[config.mk]
export PLATFORM = ihp-sg13g2
export DESIGN_NAME = truth_table_probe
export DESIGN_NICKNAME = d
export VERILOG_FILES = /design/src/rtl/truth_table_pkg.sv /design/src/rtl/settle_timer.sv /design/src/rtl/truth_table_probe.sv
export SDC_FILE = /design/constraint.sdc
export NUM_CORES = 1
export LEC_CHECK = 0
export ABC_AREA = 1
export BUFFER_PORTS_ARGS = -buffer_cell sg13g2_buf_4
export CAP_MARGIN = 20
export CORE_AREA = 18 18 142 96
export CTS_BUF_LIST = sg13g2_buf_8 sg13g2_buf_16
export CTS_CLUSTER_SIZE = 6
export DETAILED_ROUTE_END_ITERATION = 10
export DIE_AREA = 0 0 160 114
export PLACE_DENSITY = 0.8
export SKIP_CTS_REPAIR_TIMING = 1
export SLEW_MARGIN = 10
export SYNTH_ARGS = -nofsm -noshare
export SYNTH_HDL_FRONTEND = slang
export SYNTH_HIERARCHICAL = 1
export SYNTH_SLANG_ARGS = --single-unit
[constraint.sdc]
create_clock -name clk -period 2.4 [get_ports clk]
set_clock_uncertainty 0.05 [all_clocks]
set_input_delay 0.24 -clock clk [delete_from_list [all_inputs] [get_ports clk]]
set_output_delay 0.24 -clock clk [all_outputs]
set_load 0.01 [all_outputs]
[src/rtl/truth_table_pkg.sv]
// Shared definitions for the truth-table probe: sweep FSM states, table
// geometry and a popcount helper for the minterm count.
package truth_table_pkg;

    localparam int N_IN       = 4;
    localparam int N_ROWS     = 16;
    localparam int SETTLE_MAX = 15;

    typedef enum logic [1:0] {
        IDLE  = 2'd0,
        DRIVE = 2'd1,
        HOLD  = 2'd2
    } state_t;

    // Number of ones in a 16-bit table (0..16).
    function automatic logic [4:0] popcount16(input logic [15:0] v);
        logic [4:0] c;
        c = '0;
        for (int i = 0; i < 16; i++) begin
            c = c + {4'd0, v[i]};
        end
        return c;
    endfunction

endpackage

[src/rtl/settle_timer.sv]
// Loadable down-counter: counts the idle cycles a row is held before its
// response is sampled. done is high while the count is zero.
module settle_timer #(
    parameter int W = 4
) (
    input  logic         clk,
    input  logic         rst_n,
    input  logic         load,
    input  logic         en,
    input  logic [W-1:0] load_val,
    output logic         done
);

    logic [W-1:0] count;

    // Load has priority; otherwise count down to zero while enabled.
    always_ff @(posedge clk or negedge rst_n) begin
        if (!rst_n) begin
            count <= '0;
        end else if (load) begin
            count <= load_val;
        end else if (en && (count != '0)) begin
            count <= count - 1'b1;
        end
    end

    assign done = (count == '0);

endmodule

[src/rtl/truth_table_probe.sv]
// Truth-table probe: walks all 16 input rows of a 4-input function, holds
// each row SETTLE+1 cycles, samples the response on the last edge of the
// window and presents the measured table with its minterm count and a
// comparison against a reference table.
//
// Result handshake: tt_valid is high for the whole HOLD state and tt, ones
// and match are stable while it is high; the result is consumed on a rising
// edge where tt_valid && tt_ready, after which the FSM returns to IDLE. The
// values stay readable in IDLE until the next accepted start.
module truth_table_probe
    import truth_table_pkg::*;
#(
    parameter int SETTLE = 2
) (
    input  logic        clk,
    input  logic        rst_n,
    input  logic        start,
    input  logic        abort,
    output logic        x_1,
    output logic        x_2,
    output logic        x_3,
    output logic        x_4,
    input  logic        s,
    input  logic [15:0] expect_tt,
    output logic        busy,
    output logic        tt_valid,
    input  logic        tt_ready,
    output logic [15:0] tt,
    output logic [4:0]  ones,
    output logic        match,
    output logic [1:0]  dbg_state
);

    localparam logic [3:0] SETTLE_VAL = 4'(SETTLE);
    localparam logic [3:0] LAST_ROW   = 4'(N_ROWS - 1);

    state_t      state_q, state_d;
    logic [3:0]  row_q;
    logic [15:0] tt_q;
    logic [4:0]  ones_q;
    logic        match_q;

    logic        start_take;
    logic        abort_take;
    logic        row_step;
    logic        last_row;
    logic        settle_done;
    logic [15:0] tt_sampled;

    settle_timer #(.W(4)) u_settle (
        .clk      (clk),
        .rst_n    (rst_n),
        .load     (start_take | row_step),
        .en       (state_q == DRIVE),
        .load_val (SETTLE_VAL),
        .done     (settle_done)
    );

    // State register.
    always_ff @(posedge clk or negedge rst_n) begin
        if (!rst_n) begin
            state_q <= IDLE;
        end else begin
            state_q <= state_d;
        end
    end

    // Next state and per-cycle control strobes; abort beats the final sample.
    always_comb begin
        state_d    = state_q;
        start_take = 1'b0;
        abort_take = 1'b0;
        row_step   = 1'b0;
        last_row   = 1'b0;
        case (state_q)
            IDLE: begin
                if (start) begin
                    start_take = 1'b1;
                    state_d    = DRIVE;
                end
            end
            DRIVE: begin
                if (abort) begin
                    abort_take = 1'b1;
                    state_d    = IDLE;
                end else if (settle_done) begin
                    row_step = 1'b1;
                    if (row_q == LAST_ROW) begin
                        last_row = 1'b1;
                        state_d  = HOLD;
                    end
                end
            end
            HOLD: begin
                if (tt_ready) begin
                    state_d = IDLE;
                end
            end
            default: state_d = IDLE;
        endcase
    end

    // Current table with the response of the active row merged in.
    always_comb begin
        tt_sampled        = tt_q;
        tt_sampled[row_q] = s;
    end

    // Row index, measured table and summary results.
    always_ff @(posedge clk or negedge rst_n) begin
        if (!rst_n) begin
            row_q   <= '0;
            tt_q    <= '0;
            ones_q  <= '0;
            match_q <= 1'b0;
        end else if (start_take || abort_take) begin
            row_q   <= '0;
            tt_q    <= '0;
            ones_q  <= '0;
            match_q <= 1'b0;
        end else if (row_step) begin
            tt_q  <= tt_sampled;
            row_q <= row_q + 1'b1;
            if (last_row) begin
                ones_q  <= popcount16(tt_sampled);
                match_q <= (tt_sampled == expect_tt);
            end
        end
    end

    assign {x_1, x_2, x_3, x_4} = (state_q == DRIVE) ? row_q : 4'b0000;
    assign busy      = (state_q == DRIVE);
    assign tt_valid  = (state_q == HOLD);
    assign tt        = tt_q;
    assign ones      = ones_q;
    assign match     = match_q;
    assign dbg_state = state_q;

endmodule

=== Word-level counts from Yosys, hierarchy flattened ===
Index checks and enable logic that the tools add are counted.

* Bits in registers: 32
* Output and inout port bits: 30

* $add $sub $neg: 17
* $lt $le $gt $ge: 2
* Equal/unequal tests: 8
* Mux-type cells: 33
* Bitwise gates (word level): 1
* Reduce and logical (&&, ||, !) cells: 11

{| class="wikitable"
|+ Operator list
! cell !! count
|-
| $add 5x1->5 || 11
|-
| $mux 16 || 2
|-
| $mux 4 || 5
|-
| $bwmux 16 || 1
|-
| $eq 16x16->1 || 1
|-
| $mux 1 || 15
|-
| $mux 5 || 3
|-
| $mux 2 || 5
|-
| $ne 3x3->1 const B || 2
|-
| $pmux 2 s3 || 1
|-
| $reduce_bool 2->1 || 3
|-
| $add 4x1->5 || 1
|-
| $lt 4x5->1 const B || 1
|-
| $add 3x1->4 || 1
|-
| $add 4x1->4 const B || 1
|-
| $demux 1 s4 || 1
|-
| $eq 4x4->1 const B || 1
|-
| $ge 4x1->1 const B || 1
|-
| $logic_not 4->1 || 1
|-
| $reduce_and 4->1 || 1
|-
| $reduce_bool 4->1 || 1
|-
| $sub 4x1->4 const B || 1
|-
| $add 2x1->3 || 1
|-
| $add 1x1->2 || 1
|-
| 9 further kinds || 10
|}

=== Longest topological paths before layout ===
* Depth after elaboration: 23
* Mapped depth: 25

=== Hierarchy ===
The synthesis kept the hierarchy.

{| class="wikitable"
|+ Modules (own cells, without submodules)
! module !! times used !! cells an instance !! area an instance (um^2) !! sequential area each (um^2)
|-
| truth_table_probe || 1 || 339 || 4022.5 || 1371.7
|-
| settle_timer || 1 || 38 || 464.5 || 196.0
|}

=== Worst setup path before layout ===
OpenSTA, ideal clock, no wires.

* Path type: reg-to-reg
* From: reg row_q[0]
* To: reg ones_q[3], in the netlist ones[3]
* Library setup time: 118 ps
* Data arrival time: 1793 ps
* Data required time: 2232 ps
* Setup slack: 439 ps
* Stages on the path, launching flop included: 23
* Path buffers: 0
* Clock period less this slack: 1961 ps
* Cell sequence: dfrbpq_1 > inv_4 > nor2_2 > nand2_2 > o21ai_1 > nand2_2 > nand2_2 > nand2_2 > and2_1 > xnor2_1 > inv_2 > nand3_1 > nand2_1 > nand2_1 > nand2_1 > nand2_2 > nand2_2 > nor2_2 > o21ai_1 > nand2_1 > nand2_1 > nand3_1 > nand2_1

* Cells in the longest elaborated chain, start to end: 23
* Elaborated cells between the ends (all ways): 31

{| class="wikitable"
|+ RTL lines
! item !! line !! text
|-
| start: declaration || truth_table_probe.sv:38 || <nowiki>logic [3:0] row_q;</nowiki>
|-
| start signal: assignment || truth_table_probe.sv:123 || <nowiki>row_q <= row_q + 1'b1;</nowiki>
|-
| $lt 4x5->1 (not written as such) or $ge 4x1->1 (tied branches) || truth_table_probe.sv:106 || <nowiki>tt_sampled[row_q] = s;</nowiki>
|-
| $logic_and 1x1->1 (not written as such) || truth_table_probe.sv:106 ||
|-
| $mux 1 (not written as such) || truth_table_probe.sv:106 ||
|-
| $demux 1 s4 || truth_table_probe.sv:106 ||
|-
| $bwmux 16 || truth_table_probe.sv:106 ||
|-
| $add 1x1->2 || truth_table_pkg.sv:20 || <nowiki>c = c + {4'd0, v[i]};</nowiki>
|-
| $add 2x1->3 || truth_table_pkg.sv:20 ||
|-
| $add 3x1->4 || truth_table_pkg.sv:20 ||
|-
| $add 4x1->5 || truth_table_pkg.sv:20 ||
|-
| $add 5x1->5 (11 in a row) || truth_table_pkg.sv:20 ||
|-
| $mux 5 || truth_table_probe.sv:124 || <nowiki>if (last_row) begin</nowiki>
|-
| $mux 5 || truth_table_probe.sv:121 || <nowiki>end else if (row_step) begin</nowiki>
|-
| $mux 5 || truth_table_probe.sv:116 || <nowiki>end else if (start_take || abort_take) begin</nowiki>
|-
| end signal: assignment || truth_table_probe.sv:125 || <nowiki>ones_q <= popcount16(tt_sampled);</nowiki>
|-
| end: declaration || truth_table_probe.sv:40 || <nowiki>logic [4:0] ones_q;</nowiki>
|}

Several ways; a longest one is shown, not always the timed one. The select of a mux whose other input is x is not followed.
A chain may end at the register's enable or synchronous reset.

=== Worst setup path after layout ===
* From: reg row_q[2]
* To: reg ones_q[3], in the netlist ones[3]

Same word-level chain as after synthesis.

==> impl_metrics.toml <==
[outcome]
status = "finished, final reports clean"

[floorplan]
die_w_um = 160
die_area_um2 = 18200
rows = 20
dieHeight_um = 114
initial_utilization = 0.481
coreArea_um2 = 9330
ios = 52
nWellTaps = 0

[drt]
ant_nets = 0
via_per_inst = 5.75
first_pass_iters = 4
vias = 2707
drc = 0
dr.first_iter.drc_count = 244
wl_mm = 10.5
routedWlPerCell_um = 22.3

[power_and_ir_drop]
p_leak_nw = 256
p_switching_mw = 0.343
ir_drop_v = 0.00442
seqPwrFrac = 0.531
power_frac_clock = 0.284
intPower_mw = 1.16
comb_power_share = 0.185
p_per_area_nw_per_um2 = 260
switching_share = 0.229

[setup_path]
r2r_cells = 22
r2r_slack_ns = 0.06
cp-endpoint = "ones[3]"
cp.arrival_ns = 2.35
critPathRequiredTime_ns = 2.40
r2r_start = "row_q[2]"
critPathCaptureType = "flip-flop"
path_max_fanout = 6
crit_type = "reg2reg"
startpoint = "row_q[2]"
regToRegEndpoint = "ones[3]"
start_kind = "flip-flop"

[sta]
clock.fmax_mhz = 426
drv_fanout = 0
hold_slack_ns = 0.214
tightest_slew_ns = 0.290
final.min_clock_period_ns = 2.34
fin_ws_ns = 0.0551
slew_viol_final = 0
hold_violations = 0
period_share = 0.977
slew_headroom = 0.884
finalSetupViolCount = 0
rsz0062_at_grt = "yes"

[cells_and_area]
mostFrequentLayoutCells = "nand2_1 (90), buf_4 (51), inv_1 (40), o21ai_1 (39), nand3_1 (37)"
drive_above_1_share = 0.238
antenna_cells = 0
area_delta_synth_final_pct = 28.4
fin_nets = 495
final_common_cell = "nand2_1"
nFillCells = 517

[cts]
cts_tree = "done"
root_buffer = "buf_8"
cts.sinks = 32
cts_buffers = 9
path_clk_slew_ns = 0.03
clk_latency_ns = 0.17
htreeDepth = 3
clock_path_buffers = 2

[global_route]
grt-ovfl-total = 0
grt_max_degree = 9
grt_use_total = 0.0795
grt_pass1_vias = 2655
antenna_found_initial = 0
grt_pass1_wl_mm = 16.1

[synthesis]
syn_avg_cell_area_um2 = 11.9
synthMuxAreaShare = 0
yosys.area_share.xor_xnor = 0.0582
synth_warnings = 4
synth_cell_types = 26
synth_comb_area_leader = "simple AND/OR/NAND/NOR gates"
synth_seq_cells = 32
yosys-top-cells-area = "dfrbpq_1 (35%), nand2_1 (16%), o21ai_1 (7.9%), nand3_1 (7.5%), nor2_1 (5.7%)"
syn_inst = 377
synth_compound_area_frac = 0.139
synthFlopType = "dfrbpq_1"
synth_area_um2 = 4490
yosysTopAreaCell = "dfrbpq_1"
seq_area_frac_synth = 0.349
synth_top_area_share = 0.349
synthSimpleGateAreaFrac = 0.384

[job]
drv_cap = 0

[min_path]
hp-class = "in2async"

[placed_design]
dp.final_hpwl_mm = 8.39
place_ws_ns = 0.0364
gp_congestion = 0.530
port_buffers = 51
power groups by stage:
stage          Combinational (mW)  Clock (mW)  Sequential, mW
6_report                    0.277       0.425           0.796
5_1_grt                     0.311       0.455           0.798
4_1_cts                     0.266       0.433           0.795
3_5_place_dp                0.264           0           0.801
3_3_place_gp                0.257           0           0.800
2_1_floorplan               0.177           0           0.799
state kept, by name, indices dropped and copies added (netlist names):
signal and count:
dbg_state 2, match 1, row_q 4, ones 5, tt 16, u_settle/count 4
cell families (layout without fill, tap and decap cells):
| group | after synthesis | count (layout) |
|---|---|---|
| simple gates | 211 | 211 |
| compound gates | 64 | 64 |
| buf+inv | 50 | 142 |
| flops | 32 | 32 |
| xor+xnor | 18 | 18 |
| other cells | 2 | 4 |
Yosys cell counts (3+ instances only):
master and number:
nand2_1 99, inv_1 41, o21ai_1 39, nand3_1 37
nor2_1 35, dfrbpq_1 32, nand2_2 21, a21oi_1 15
xnor2_1 13, a21o_1 7, nor2_2 5, xor2_1 5
nand2b_1 4, and2_1 3, buf_1 3, inv_2 3
nor2b_1 3
how the worst min path moves through the flow:
stage                        endpoint              start  slack, ns
finish                         tt[15]              rst_n       0.21
detailed placement  u_settle/count[3]  u_settle/count[3]       0.24
CTS                            tt[15]              rst_n       0.21
global placement              ones[1]            ones[1]       0.23
global route                   tt[15]              rst_n       0.20
floorplan           u_settle/count[3]  u_settle/count[3]       0.23
area by class of cell:
type	instances	area [um2]	area share
Sequential cell	32	1570	0.273
Multi-Input combinational cell	293	2660	0.461
Tie cell	4	29.0	0.00504
Timing Repair Buffer	87	1020	0.177
Inverter	46	269	0.0466
Clock buffer	9	212	0.0369
per-stage QoR:
stage	setup TNS (ns)	total power [mW]	instance area [um2]	util	std cells
after CTS	0	1.49	5530	0.593	449
final	0	1.50	5760	0.618	471
after floorplan	0	0.976	4500	-	379
after global placement	0	1.06	5310	0.570	440
after detailed placement	0	1.07	5310	0.570	440
after global routing	-0.245	1.57	5760	0.618	471
routing by layer:
metal	wire [um]	vias to the layer above	track usage
Metal1	-	1421	-
Metal2	4780	1202	0.178
Metal3	5310	82	0.144
Metal4	396	2	0
Metal5	8	-	0
worst max-delay path, cell delays in order, from the launching register on:
cell,delay (ns)
dfrbpq_1,0.23
nor2_2,0.10
buf_8,0.10
nand2_2,0.07
o21ai_1,0.20
inv_1,0.10
nand3_1,0.09
nand2_1,0.09
nand2_2,0.05
nand3_1,0.14
nand2_2,0.08
nand2_2,0.06
nand3_1,0.07
nand2_1,0.08
nand2_2,0.05
nand2_1,0.06
nand2_2,0.04
nand3_1,0.13
o21ai_1,0.17
nand2_1,0.10
nand2_1,0.05
nand3_1,0.07
nand2_1,0.04
(Power assumes the default switching activity.)
